The PDK used here is IHP SG13G2 with a modified .lib file: the timing, capacitance and power values were changed, while the .lef, .gds and wire RC files are unchanged. All results below are for the modified .lib, and differ from what the original PDK gives.

[src/rtl/pc_sequencer.sv]
// pc_sequencer: program-counter sequencer with IDLE / RUN / HALTED control.
// Start launches execution from START_ADDR. Halt ends it, Stall freezes the
// PC, and BranchTaken redirects the PC with one cycle of latency.
// CycleCount counts fetch cycles since the last Start and saturates at its maximum.
// Optional feature macro: BR_RELATIVE_EN. When it is defined, a taken branch
// adds Target to the PC as a signed offset. By default, a taken branch loads
// Target as an absolute address.
// Reset is synchronous and active high.

module pc_sequencer #(
  parameter int             D          = 12,
  parameter logic [D-1:0]   START_ADDR = '0,
  parameter int             CNT_W      = 16
) (
  input  logic             Clk,
  input  logic             Reset,
  input  logic             Start,
  input  logic             Halt,
  input  logic             Stall,
  input  logic             BranchTaken,
  input  logic [D-1:0]     Target,
  output logic [D-1:0]     ProgCtr,
  output logic             Fetch,
  output logic             Done,
  output logic [CNT_W-1:0] CycleCount,
  output logic [1:0]       state_dbg
);

  typedef enum logic [1:0] {
    IDLE   = 2'd0,
    RUN    = 2'd1,
    HALTED = 2'd2
  } state_t;

  state_t state;

  logic [D-1:0]     pc_inc;
  logic [D-1:0]     br_pc;
  logic [CNT_W-1:0] cnt_inc;

  // Handshake: Fetch is a per-cycle consume strobe with no back-pressure.
  // While Fetch=1, the instruction at ProgCtr is taken on the next rising edge.
  // Start is a single-cycle request. It is honoured only in IDLE or HALTED.
  assign Fetch     = (state == RUN) & ~Halt & ~Stall;
  assign state_dbg = state;

  // Sequential successor of the PC. Addition is modulo 2^D, so the top address wraps to 0.
  assign pc_inc = ProgCtr + {{(D-1){1'b0}}, 1'b1};

`ifdef BR_RELATIVE_EN
  // Relative branch: Target is a two's-complement offset, and the sum wraps at 2^D.
  assign br_pc = ProgCtr + Target;
`else
  // Absolute branch: Target goes straight to the PC, with no adder on this path.
  assign br_pc = Target;
`endif

  // Saturating increment: the counter sticks at all-ones and never wraps.
  always_comb begin
    cnt_inc = CycleCount;
    if (CycleCount != {CNT_W{1'b1}}) begin
      cnt_inc = CycleCount + {{(CNT_W-1){1'b0}}, 1'b1};
    end
  end

  // Control FSM: owns the state, the PC, the cycle counter and the registered Done flag.
  always_ff @(posedge Clk) begin
    if (Reset) begin
      state      <= IDLE;
      ProgCtr    <= START_ADDR;
      CycleCount <= '0;
      Done       <= 1'b0;
    end else begin
      case (state)
        IDLE: begin
          if (Start) begin
            state      <= RUN;
            ProgCtr    <= START_ADDR;
            CycleCount <= '0;
          end
        end
        RUN: begin
          // Priority in RUN: Halt, then Stall, then branch, then sequential. Start is ignored here.
          if (Halt) begin
            state <= HALTED;
            Done  <= 1'b1;
          end else if (!Stall) begin
            ProgCtr    <= BranchTaken ? br_pc : pc_inc;
            CycleCount <= cnt_inc;
          end
        end
        HALTED: begin
          if (Start) begin
            state      <= RUN;
            ProgCtr    <= START_ADDR;
            CycleCount <= '0;
            Done       <= 1'b0;
          end
        end
        default: begin
          state <= IDLE;
          Done  <= 1'b0;
        end
      endcase
    end
  end

endmodule

[config.mk]
export PLATFORM = ihp-sg13g2
export DESIGN_NAME = pc_sequencer
export DESIGN_NICKNAME = d
export VERILOG_FILES = /design/src/rtl/pc_sequencer.sv
export SDC_FILE = /design/constraint.sdc
export NUM_CORES = 1
export LEC_CHECK = 0
export BUFFER_PORTS_ARGS = -buffer_cell sg13g2_buf_4
export CORE_ASPECT_RATIO = 1.2
export CORE_MARGIN = 20
export CORE_UTILIZATION = 52
export DETAILED_ROUTE_END_ITERATION = 12
export LIB_FILES = /design/modified/sg13g2_stdcell_typ_1p20V_25C.lib
export PLACE_DENSITY = 0.75
export SLEW_MARGIN = 20
export SYNTH_ARGS = -nofsm -noshare
export SYNTH_HDL_FRONTEND = slang
export SYNTH_SLANG_ARGS = --single-unit
[constraint.sdc]
create_clock -name Clk -period 3.5 [get_ports Clk]
set_input_delay 0.875 -clock Clk [delete_from_list [all_inputs] [get_ports Clk]]
set_output_delay 0.875 -clock Clk [all_outputs]
set_load 0.02 [all_outputs]
[ihp-sg13g2_excerpts/config.mk]
# Some lines of ihp-sg13g2/config.mk
# A value set with ?= is a default, which the design's own settings replace.
export DONT_USE_CELLS += \
sg13g2_lgcp_1 \
sg13g2_sighold \
sg13g2_slgcp_1 \
sg13g2_dfrbp_2
export MIN_ROUTING_LAYER    ?= Metal2
export MAX_ROUTING_LAYER    ?= Metal5
[ihp-sg13g2_excerpts/tech.lef]
# Some lines of ihp-sg13g2/lef/sg13g2_tech.lef
LAYER Metal2
  TYPE ROUTING ;
  DIRECTION VERTICAL ;
  PITCH 0.48 ;
  WIDTH 0.20 ;
END Metal2
LAYER Metal3
  TYPE ROUTING ;
  DIRECTION HORIZONTAL ;
  PITCH 0.42 ;
  WIDTH 0.20 ;
END Metal3
LAYER Metal4
  TYPE ROUTING ;
  DIRECTION VERTICAL ;
  PITCH 0.48 ;
  WIDTH 0.20 ;
END Metal4
LAYER Metal5
  TYPE ROUTING ;
  DIRECTION HORIZONTAL ;
  PITCH 0.42 ;
  WIDTH 0.20 ;
END Metal5
# Some lines of ihp-sg13g2/lef/sg13g2_stdcell.lef
SITE CoreSite
  CLASS CORE ;
  SIZE 0.48 BY 3.78 ;
END CoreSite
[ihp-sg13g2_excerpts/setRC.tcl]
# Some lines of ihp-sg13g2/setRC.tcl
# kohm/um and pF/um, for estimates until the routed wires are extracted.
set_layer_rc -layer Metal2 -resistance 2.53519E-03 -capacitance 1.69121E-04
set_layer_rc -layer Metal3 -resistance 1.54329E-03 -capacitance 1.82832E-04
set_layer_rc -layer Metal4 -resistance 6.31424E-04 -capacitance 1.66454E-04
set_layer_rc -layer Metal5 -resistance 6.84051E-04 -capacitance 8.57431E-05
set_wire_rc -signal -resistance 2.07259E-03 -capacitance 1.73072E-04
set_wire_rc -clock -resistance 2.48603E-03 -capacitance 1.44812E-04
[ihp-sg13g2_excerpts/modified/cells.lib]
/* Modified .lib (not the original IHP SG13G2 values) */
/* An excerpt, not the whole library; the values are the modified ones that the flow read. It holds,
   for a selection of cell families, the type with the most total area after synthesis of run 1.
   Some cells of the worst setup path after layout of run 1 are included. Some of that path's arcs
   have their delay table, with only the index points near the path's slews and loads. The other
   tables are samples, cut to their first index points. Everything else is left out. */
/* /design/modified/sg13g2_stdcell_typ_1p20V_25C.lib (modified) */
library (sg13g2_stdcell_typ_1p20V_25C) {
  delay_model : table_lookup;
  capacitive_load_unit (1,pf);
  leakage_power_unit : "1pW";
  time_unit : "1ns";
  voltage_unit : "1V";
  input_threshold_pct_fall : 50;
  input_threshold_pct_rise : 50;
  nom_voltage : 1.2;
  output_threshold_pct_fall : 50;
  output_threshold_pct_rise : 50;
  slew_lower_threshold_pct_fall : 20;
  slew_lower_threshold_pct_rise : 20;
  slew_upper_threshold_pct_fall : 80;
  slew_upper_threshold_pct_rise : 80;
  power_lut_template (POWER_7x7ds1) {
    variable_1 : input_transition_time;
    variable_2 : total_output_net_capacitance;
  }
  lu_table_template (TIMING_DELAY_7x7ds1) {
    variable_1 : input_net_transition;
    variable_2 : total_output_net_capacitance;
  }
  power_lut_template (passive_POWER_7x1ds1) {
    variable_1 : input_transition_time;
  }
  cell (sg13g2_a21oi_1) {
    area : 9.072;
    cell_leakage_power : 68.6862;
    pin (Y) {
      direction : "output";
      function : "!((A1*A2)+B1)";
      timing () {
        related_pin : "A1";
        timing_sense : negative_unate;
        timing_type : combinational;
        cell_rise (TIMING_DELAY_7x7ds1) {
          index_1 ("0.0186, 0.0966, 0.174");
          index_2 ("0.001, 0.0234, 0.039");
          values ( \
            "0.0398737, 0.151898, 0.228426", \
            "0.0617506, 0.179488, 0.256376", \
            "0.0737261, 0.202684, 0.280551" \
          );
        }
      }
      internal_power () {
        related_pin : "B1";
        rise_power (POWER_7x7ds1) {
          index_1 ("0.0186, 0.0966");
          index_2 ("0.001, 0.0234, 0.039");
          values ( \
            "0.00130082, 0.00156036, 0.00153642", \
            "0.00126634, 0.00141601, 0.00144387" \
          );
        }
      }
    }
    pin (A1) {
      direction : "input";
      capacitance : 0.00256183;
      rise_capacitance : 0.00253803;
      fall_capacitance : 0.00258563;
    }
    pin (A2) {
      direction : "input";
      capacitance : 0.00259207;
      rise_capacitance : 0.00263145;
      fall_capacitance : 0.00255269;
    }
    pin (B1) {
      direction : "input";
      capacitance : 0.00244655;
      rise_capacitance : 0.00250648;
      fall_capacitance : 0.00238662;
    }
  }
  cell (sg13g2_and2_1) {
    area : 9.072;
    cell_leakage_power : 92.1987;
    pin (X) {
      direction : "output";
      function : "(A*B)";
      timing () {
        related_pin : "A";
        timing_sense : positive_unate;
        timing_type : combinational;
        cell_rise (TIMING_DELAY_7x7ds1) {
          index_1 ("0.0186, 0.0966, 0.174");
          index_2 ("0.001, 0.0234, 0.039");
          values ( \
            "0.0629826, 0.128328, 0.169846", \
            "0.0935628, 0.159833, 0.201278", \
            "0.11363, 0.180685, 0.222346" \
          );
        }
      }
    }
    pin (A) {
      direction : "input";
      capacitance : 0.00266969;
      rise_capacitance : 0.00267159;
      fall_capacitance : 0.00266778;
    }
    pin (B) {
      direction : "input";
      capacitance : 0.00266293;
      rise_capacitance : 0.00271897;
      fall_capacitance : 0.00260688;
    }
  }
  cell (sg13g2_buf_1) {
    area : 7.2576;
    cell_leakage_power : 129.071;
    pin (X) {
      direction : "output";
      function : "A";
    }
    pin (A) {
      direction : "input";
      capacitance : 0.00276134;
      rise_capacitance : 0.00279713;
      fall_capacitance : 0.00272554;
    }
  }
  cell (sg13g2_buf_4) {
    area : 14.5152;
    pin (X) {
      direction : "output";
      function : "A";
      timing () {
        related_pin : "A";
        timing_sense : positive_unate;
        timing_type : combinational;
        cell_rise (TIMING_DELAY_7x7ds1) {
          index_1 ("0.0966, 0.174, 0.3294");
          index_2 ("0.001, 0.0936, 0.156");
          values ( \
            "0.0911752, 0.153377, 0.188849", \
            "0.115076, 0.179281, 0.214616", \
            "0.150673, 0.219224, 0.253665" \
          );
        }
        cell_fall (TIMING_DELAY_7x7ds1) {
          index_1 ("0.0186, 0.0966, 0.174");
          index_2 ("0.001, 0.0936");
          values ( \
            "0.0505801, 0.102583", \
            "0.0808745, 0.133695", \
            "0.100865, 0.155375" \
          );
        }
      }
    }
    pin (A) {
      direction : "input";
      capacitance : 0.00451662;
      rise_capacitance : 0.00470822;
      fall_capacitance : 0.00432503;
    }
  }
  cell (sg13g2_dfrbpq_1) {
    area : 48.9888;
    cell_leakage_power : 336.941;
    pin (Q) {
      direction : "output";
      function : "IQ";
      timing () {
        related_pin : "CLK";
        timing_sense : non_unate;
        timing_type : rising_edge;
        cell_rise (TIMING_DELAY_7x7ds1) {
          index_1 ("0.0186, 0.0966, 0.174");
          index_2 ("0.001, 0.0234");
          values ( \
            "0.189138, 0.268083", \
            "0.234598, 0.314239", \
            "0.265658, 0.345152" \
          );
        }
      }
    }
    pin (CLK) {
      direction : "input";
      capacitance : 0.00232653;
      rise_capacitance : 0.00249425;
      fall_capacitance : 0.00213085;
      internal_power () {
        rise_power (passive_POWER_7x1ds1) {
          index_1 ("0.0186, 0.0966, 0.174");
          values ( \
            "0.00916884, 0.00884821, 0.00887013" \
          );
        }
      }
    }
    pin (D) {
      direction : "input";
      capacitance : 0.00119248;
      rise_capacitance : 0.00118401;
      fall_capacitance : 0.00120096;
    }
    pin (RESET_B) {
      direction : "input";
      capacitance : 0.00427279;
      rise_capacitance : 0.00428114;
      fall_capacitance : 0.00426584;
    }
    ff (IQ,IQN) {
      clear : "RESET_B'";
      clocked_on : "CLK";
      next_state : "D";
    }
  }
  cell (sg13g2_inv_1) {
    area : 5.4432;
    cell_leakage_power : 45.3623;
    pin (Y) {
      direction : "output";
      function : "!(A)";
      timing () {
        related_pin : "A";
        timing_sense : negative_unate;
        timing_type : combinational;
        cell_rise (TIMING_DELAY_7x7ds1) {
          index_1 ("0.0966, 0.174");
          index_2 ("0.0234, 0.039");
          values ( \
            "0.159224, 0.215427", \
            "0.201288, 0.264046" \
          );
        }
      }
    }
    pin (A) {
      direction : "input";
      capacitance : 0.0025807;
      rise_capacitance : 0.00262728;
      fall_capacitance : 0.00253414;
    }
  }
  cell (sg13g2_mux2_1) {
    area : 18.144;
    cell_leakage_power : 243.876;
    pin (X) {
      direction : "output";
      function : "(!S*A0)+(S*A1)";
      timing () {
        related_pin : "A0";
        timing_sense : positive_unate;
        timing_type : combinational;
        cell_rise (TIMING_DELAY_7x7ds1) {
          index_1 ("0.0186, 0.0966, 0.174");
          index_2 ("0.001, 0.0234, 0.039");
          values ( \
            "0.0839835, 0.159055, 0.206242", \
            "0.121735, 0.19716, 0.24445", \
            "0.147425, 0.2238, 0.271242" \
          );
        }
      }
    }
    pin (A0) {
      direction : "input";
      capacitance : 0.0025303;
      rise_capacitance : 0.00256894;
      fall_capacitance : 0.00249165;
    }
    pin (A1) {
      direction : "input";
      capacitance : 0.002625;
      rise_capacitance : 0.00266348;
      fall_capacitance : 0.00258651;
    }
    pin (S) {
      direction : "input";
      capacitance : 0.00459578;
      rise_capacitance : 0.0046379;
      fall_capacitance : 0.00455367;
    }
  }
  cell (sg13g2_nand2_1) {
    area : 7.2576;
    cell_leakage_power : 66.6214;
    pin (Y) {
      direction : "output";
      function : "!(A*B)";
      timing () {
        related_pin : "A";
        timing_sense : negative_unate;
        timing_type : combinational;
        cell_rise (TIMING_DELAY_7x7ds1) {
          index_1 ("0.0186, 0.0966, 0.174");
          index_2 ("0.001, 0.0234");
          values ( \
            "0.0206734, 0.0790429", \
            "0.0397721, 0.117857", \
            "0.0493032, 0.14861" \
          );
        }
      }
    }
    pin (A) {
      direction : "input";
      capacitance : 0.00279935;
      rise_capacitance : 0.00283981;
      fall_capacitance : 0.00275889;
    }
    pin (B) {
      direction : "input";
      capacitance : 0.00288878;
      rise_capacitance : 0.00300315;
      fall_capacitance : 0.00277439;
    }
  }
  cell (sg13g2_nor3_1) {
    area : 9.072;
    cell_leakage_power : 87.4774;
    pin (Y) {
      direction : "output";
      function : "!(A+B+C)";
      timing () {
        related_pin : "A";
        timing_sense : negative_unate;
        timing_type : combinational;
        cell_rise (TIMING_DELAY_7x7ds1) {
          index_1 ("0.0186, 0.0966, 0.174");
          index_2 ("0.001, 0.0234");
          values ( \
            "0.0721606, 0.259066", \
            "0.0961996, 0.284805", \
            "0.110799, 0.305202" \
          );
        }
      }
    }
    pin (A) {
      direction : "input";
      capacitance : 0.00358307;
      rise_capacitance : 0.00353445;
      fall_capacitance : 0.00363167;
    }
    pin (B) {
      direction : "input";
      capacitance : 0.00359649;
      rise_capacitance : 0.00358505;
      fall_capacitance : 0.00360794;
    }
    pin (C) {
      direction : "input";
      capacitance : 0.00344952;
      rise_capacitance : 0.00354165;
      fall_capacitance : 0.00335739;
    }
  }
  cell (sg13g2_o21ai_1) {
    area : 9.072;
    cell_leakage_power : 112.71;
    pin (Y) {
      direction : "output";
      function : "!((A1+A2)*B1)";
      timing () {
        related_pin : "A1";
        timing_sense : negative_unate;
        timing_type : combinational;
        cell_rise (TIMING_DELAY_7x7ds1) {
          index_1 ("0.0186, 0.0966");
          index_2 ("0.001, 0.0234, 0.039");
          values ( \
            "0.0795414, 0.266116, 0.393871", \
            "0.113464, 0.304678, 0.43277" \
          );
        }
      }
      internal_power () {
        related_pin : "B1";
        rise_power (POWER_7x7ds1) {
          index_1 ("0.0186, 0.0966");
          index_2 ("0.001, 0.0234");
          values ( \
            "0.00139817, 0.00182217", \
            "0.00127155, 0.00162731" \
          );
        }
      }
    }
    pin (A1) {
      direction : "input";
      capacitance : 0.00320297;
      rise_capacitance : 0.00329097;
      fall_capacitance : 0.00311497;
    }
    pin (A2) {
      direction : "input";
      capacitance : 0.00317357;
      rise_capacitance : 0.00335116;
      fall_capacitance : 0.00299598;
    }
    pin (B1) {
      direction : "input";
      capacitance : 0.00304915;
      rise_capacitance : 0.00313464;
      fall_capacitance : 0.00296366;
    }
  }
  cell (sg13g2_or2_1) {
    area : 9.072;
    cell_leakage_power : 99.9586;
    pin (X) {
      direction : "output";
      function : "(A+B)";
      timing () {
        related_pin : "A";
        timing_sense : positive_unate;
        timing_type : combinational;
        cell_fall (TIMING_DELAY_7x7ds1) {
          index_1 ("0.0186, 0.0966");
          index_2 ("0.001, 0.0234");
          values ( \
            "0.0880919, 0.149507", \
            "0.115984, 0.17818" \
          );
        }
      }
      timing () {
        related_pin : "B";
        timing_sense : positive_unate;
        timing_type : combinational;
        cell_fall (TIMING_DELAY_7x7ds1) {
          index_1 ("0.0186, 0.0966");
          index_2 ("0.001, 0.0234, 0.039");
          values ( \
            "0.0817155, 0.143255, 0.177318", \
            "0.112078, 0.17444, 0.208812" \
          );
        }
      }
    }
    pin (A) {
      direction : "input";
      capacitance : 0.00209844;
      rise_capacitance : 0.00209041;
      fall_capacitance : 0.00210646;
    }
    pin (B) {
      direction : "input";
      capacitance : 0.00195255;
      rise_capacitance : 0.00199662;
      fall_capacitance : 0.00190848;
    }
  }
  cell (sg13g2_tiehi) {
    area : 7.2576;
    cell_leakage_power : 45.8722;
    pin (L_HI) {
      direction : "output";
      function : "1";
    }
  }
  cell (sg13g2_xnor2_1) {
    area : 14.5152;
    cell_leakage_power : 132.442;
    pin (Y) {
      direction : "output";
      function : "!(A^B)";
      timing () {
        related_pin : "A";
        timing_sense : non_unate;
        timing_type : combinational;
        cell_rise (TIMING_DELAY_7x7ds1) {
          index_1 ("0.0186, 0.0966");
          index_2 ("0.001, 0.0234");
          values ( \
            "0.0625555, 0.214377", \
            "0.0942285, 0.25137" \
          );
        }
      }
    }
    pin (A) {
      direction : "input";
      capacitance : 0.00466609;
      rise_capacitance : 0.00469363;
      fall_capacitance : 0.00463854;
    }
    pin (B) {
      direction : "input";
      capacitance : 0.0042233;
      rise_capacitance : 0.00424098;
      fall_capacitance : 0.00420562;
    }
  }
}
The following results are with the modified .lib, not the original.
* The excerpt's cells in the synthesized netlist of run 1 *
instances and area
  cell              count  area (µm²)
  dfrbpq_1          31     1518.7
  a21oi_1           33     299.4
  o21ai_1           28     254.0
  nand2_1           18     130.6
  nor3_1            11     99.8
  inv_1             18     98.0
  buf_1             12     87.1
  and2_1            6      54.4
  mux2_1            2      36.3
  or2_1             4      36.3
  xnor2_1           2      29.0
  buf_4             1      14.5
  tiehi             1      7.3
  other types (18)  77     814.4
  total             244    3479.8

* Cell delays on the worst setup path of the routed design of run 1 *
Loads are pin plus wire capacitance. Wire resistance can move a delay away from a plain table lookup.

launch
  kind = in2out
  input arrival = 0.8750 ns

arcs
  cell   timing arc  edge in and out  input wire delay (ns)  slew at the input (ns)  load (pF)  cell delay (ns)  output arrival (ns)
  buf_4  A->X        fall->fall       0.0001                 0.0002                  0.0132     0.0502           0.9253
  or2_1  A->X        fall->fall       0.0001                 0.0196                  0.0066     0.1038           1.0291
  or2_1  B->X        fall->fall       0.0001                 0.0351                  0.0316     0.1676           1.1968
  inv_1  A->Y        fall->rise       0.0003                 0.1057                  0.0317     0.1943           1.3914
  buf_4  A->X        rise->rise       0.0005                 0.1757                  0.0221     0.1300           1.5219

end of the path
  data arrival time = 1.5222 ns
  data required time = 2.6250 ns
  setup slack = 1.1028 ns

The following results are with the modified .lib, not the original.
==> results of run 1 <==
==> metal layers <==
metal,vias to the layer above,share of wire,GRT usage
Metal1,1046,-,-
Metal2,866,0.50,0.197
Metal3,96,0.42,0.106
Metal4,0,0.085,0.00276
Metal5,-,0,0
==> metrics by stage <==
stage                     utilization  cells  area [sq um]
final                           0.734    334          4540
after global placement          0.712    324          4410
after CTS                       0.734    334          4540
after global routing            0.734    334          4540
after floorplan                     -    274          3700
after detailed placement        0.712    324          4410
==> report_power, final <==
part | internal, mW | total, mW | switching, mW
registers | 0.406 | 0.411 | 0.00549
clock network | 0.0937 | 0.172 | 0.0784
logic | 0.0262 | 0.0650 | 0.0387
==> final cells by class <==
cell class / instances / area [sq um]
inverters: 18 / 98.0
clock inverters: 1 / 5.44
multi-input cells: 179 / 1740
clock buffers: 9 / 131
tie cells: 31 / 225
fillers: 312 / 1650
repair buffers: 65 / 827
flip-flops and latches: 31 / 1520
==> cells in the final DEF (no fill, tap or decap), types with 6 or more instances in the layout <==
master and n:
a22oi_1 7, tiehi 31, nand4_1 6, nand2b_1 7, o21ai_1 28, nand2_1 18
buf_4 58, nor2_1 12, nand3_1 14, a21oi_1 33, buf_1 16, dfrbpq_1 31
inv_1 19, and2_1 6, nor3_1 11
==> flip-flops by register name, summed over array words and instances (netlist names) <==
signal and count:
ProgCtr 12, Done 1, CycleCount 16, state_dbg 2
==> cell families (layout without fill, tap and decap cells) <==
group,Yosys count,count (layout),share of synthesized area
and+or+nand+nor,97,97,0.260
AOI/OAI and AO/OA,78,78,0.220
buffers and inverters,33,93,0.0626
DFF,31,31,0.436
xor gates and xnor gates,2,2,0.00834
muxes,2,2,0.0104
other,1,31,0.00209
==> worst paths after layout <==
path	from	slack (ns)	to	depth (start not counted)
worst max-delay path	Halt	1.10	Fetch	5
worst min-delay path	ProgCtr[4]	0.36	ProgCtr[4]	2
worst max register to register	state_dbg[0]	1.78	CycleCount[13]	5
worst min register to register	ProgCtr[4]	0.36	ProgCtr[4]	2
==> tightest hold or removal path, delay by kind of cell, from the launching register on <==
kind / cells / cell delay, ns
compound gates: 1 / 0.05
flops: 1 / 0.23
simple gates: 1 / 0.04
==> out/summary.txt, run 1 <==
Count leader, synth: a21oi_1
CP max-delay cell: inv_1
CP bufs+invs: 3
Crit Path Category: input port to output port
Cell count after synthesis: 244
# nets final: 353
Number of I/O pins: 50
Port Buf Inserts: 49
Unrepaired setup endpoints after global routing: false
WL Metal2: 3.88 mm
Rows: 22
Root buffer cell: buf_4
Final Hold Violating Endpoints: 0
DR pass1 iterations: 4
Pins over their fanout limit: 0
Number of global-route vias before repair: 1,891
Wire length of the first global-routing pass: 12.3 mm
CP startpoint kind: input port
CTS tree: done
Core ar.: 6190 sq um
Max rail drop VDD: 1.14 mV
Worst Hold Class: flop to flop
Routed vias: 2,008
Mapped cell area: 3480 sq um
Cell taking the most area after synthesis: dfrbpq_1
Skew-Pair Late Insertion Delay: 0.17 ns
Tightest hold margin: 0.360 ns
Via density: 6.01
TritonCTS Sinks: 31
CTS Hold Bufs: 0
Dominant synthesized flop cell: dfrbpq_1
Max FO, Critical Path: 8
Share of cells above drive strength 1: 0.192
DR WL/cell: 23.2 um
Iteration-0 DRC Markers: 163
Post-synthesis sequential area ratio: 0.436
Htree depth: 3
CP Data Arrival Time: 1.52 ns
Data required, critical path: 2.62 ns
Post-route worst setup slack: 1.10 ns
Clk slew on worst S/H paths: 0.03 ns
Area Overhead vs Synth: 30.5%
Die X: 115 um
Post-synth top cells: a21oi_1, dfrbpq_1, o21ai_1
Die H: 130 um
TritonCTS buffer count: 9
Fin crit share: 0.685
Synth top area cells: dfrbpq_1, a21oi_1, o21ai_1, nand2_1, nand3_1
Worst-Margin Slew: 0.442 ns
Tmin final: 2.40 ns
Initial core utilization: 0.562
Remaining global-route overflow: 0
Worst path max stage delay: 0.19 ns
Synth Register Bits: 31
Top cell type's share of synthesized area: 0.436
CP cell instances: buf_4, or2_1, or2_1, inv_1, buf_4
Fmax: 417 MHz
Avg Cell Area, Syn: 14.3 sq um
# diodes: 0
Initial antenna violation count: 0
Crit path max-delay family: buffers and inverters
Final setup fails: 0
Rel. slew slack: 0.824
Clk_skew: 0.00380 ns
Final setup TNS: 0 ns
Largest net degree at the start of global routing: 9
Post-layout total power: 0.648 mW
Status: complete, no violations
N_taps: 0
Max-Cap Viols: 0
Setup bufs post-CTS: 0
Post-route ant nets: 0
Detailed-route DRC error count: 0
Metal4 WL: 660 um
Full die area: 14,900 sq um
Dpl ws: 1.09 ns
Max Root-Sink Buffers: 2
Detail Route Metal3 WL: 3.22 mm
Synth cell types: 31
Hpwl dp: 6.10 mm
Max Slew Vio Count: 0
Post_cts resized: 0
CP endpoint kind: output port
LEAKAGE: 105 nW
Synth Warn #: 1
GRT Total Usage: 0.0744
WL final: 7.76 mm
PwrDens: 143 nW/um^2
GPL Wtd Cong: 0.490
(Power assumes the default switching activity.)
==> run 2, diff against run 1 <==
==> constraint.sdc (replaced) <==
create_clock -name Clk -period 2.3 [get_ports Clk]
set_input_delay 0.575 -clock Clk [delete_from_list [all_inputs] [get_ports Clk]]
set_output_delay 0.575 -clock Clk [all_outputs]
set_load 0.02 [all_outputs]
The following results are with the modified .lib, not the original.
==> out/summary.txt, run 2 (same netlist as run 1, synthesis figures left out) <==
Commonest non-fill, non-tap cell in the layout: buf_4
Worst Hold Class: flop to flop
Tmin final: 1.90 ns
Root buffer cell: buf_4
DR WL/cell: 22.8 um
LEAKAGE: 103 nW
Highest metal used: Metal4
Detail Route Metal3 WL: 3.25 mm
Status: complete, no violations
Full die area: 14,900 sq um
Die X: 115 um
Remaining global-route overflow: 0
DR pass1 iterations: 4
Port Buf Inserts: 49
Post_cts resized: 0
Number of I/O pins: 50
Max FO, Critical Path: 8
Setup bufs post-CTS: 0
Core ar.: 6190 sq um
Finished Layout Cells: 335
Die H: 130 um
DP Area: 4410 sq um
Routed vias: 1,975
Final setup fails: 0
Wire length of the first global-routing pass: 12.0 mm
Unrepaired setup endpoints after global routing: false
Via density: 5.90
# diodes: 0
Skew-Pair Late Insertion Delay: 0.18 ns
GPL Wtd Cong: 0.485
WL Metal2: 4.05 mm
WL final: 7.64 mm
Rows: 22
CTS Hold Bufs: 0
Share of cells above drive strength 1: 0.191
Biggest register: CycleCount
Post-route ant nets: 0
Max Slew Vio Count: 0
Most frequent cells in the layout: buf_4, a21oi_1, dfrbpq_1, tiehi, o21ai_1
Pins over their fanout limit: 0
PwrDens: 217 nW/um^2
Max Root-Sink Buffers: 2
Clk slew on worst S/H paths: 0.03 ns
Htree depth: 3
N_taps: 0
Tightest hold margin: 0.364 ns
Max rail drop VDD: 1.32 mV
Placed Cells: 325
Metal4 WL: 337 um
CP endpoint kind: output port
Max-Cap Viols: 0
CTS tree: done
Detailed-route DRC error count: 0
# nets final: 354
Rel. slew slack: 0.855
CP startpoint kind: flop
TritonCTS Sinks: 31
Design area: 4550 sq um
CP Data Arrival Time: 1.32 ns
Data required, critical path: 1.73 ns
# fillers: 323
Iteration-0 DRC Markers: 136
Initial core utilization: 0.562
Hpwl dp: 5.86 mm
Number of global-route vias before repair: 1,917
GRT Total Usage: 0.0737
Fin crit share: 0.826
Fmax: 527 MHz
Max reg flops: 16
Initial antenna violation count: 0
Post-layout total power: 0.987 mW
Clk_skew: 0.00294 ns
TritonCTS buffer count: 9
Worst-Margin Slew: 0.364 ns
Largest net degree at the start of global routing: 9
Area Overhead vs Synth: 30.7%
Final setup TNS: 0 ns
Crit Path Category: flop to output port
Final Hold Violating Endpoints: 0
## run 2: changes by cell type in the layout (fill, tap and decap cells not counted), sizes merged
| cell | delta |
|---|---|
| buf | +1 |
## run 2: final cells by class
cell class | instances | area (sq um) | share of cell area
clock inverters | 1 | 5.44 | 0.00120
multi-input cells | 179 | 1740 | 0.382
tie cells | 31 | 225 | 0.0495
clock buffers | 9 | 131 | 0.0287
inverters | 18 | 98.0 | 0.0215
repair buffers | 66 | 835 | 0.183
flip-flops and latches | 31 | 1520 | 0.334
## run 2: where the power goes
part	switching, mW	internal, mW
logic	0.0588	0.0403
registers	0.00823	0.617
clock network	0.120	0.142
## run 2: critical path, cell delays in order (launching register included)
cell      delay (ns)
dfrbpq_1        0.30
nand2b_1        0.25
or2_1           0.24
inv_1           0.21
buf_4           0.13
## run 2: path summary, 6_finish.rpt
path / start / endpoint / slack [ns] / cells after the start
min reg2reg: Done / Done / 0.36 / 2
max reg2reg: state_dbg[0] / ProgCtr[0] / 0.68 / 6
max: state_dbg[0] / Fetch / 0.40 / 4
min: Done / Done / 0.36 / 2
## run 2: metrics by stage
| step | setup slack, ns | util |
|---|---|---|
| final | 0.401 | 0.735 |
| after global routing | 0.250 | 0.735 |
| after CTS | 0.373 | 0.735 |
| after detailed placement | 0.468 | 0.713 |
| after global placement | 0.489 | 0.713 |
| after floorplan | 0.666 | - |
## run 2: routing by layer
| layer | up-vias | GRT usage |
|---|---|---|
| Metal5 | - | 0 |
| Metal4 | 0 | 0.00276 |
| Metal3 | 58 | 0.112 |
| Metal2 | 867 | 0.187 |
| Metal1 | 1050 | - |
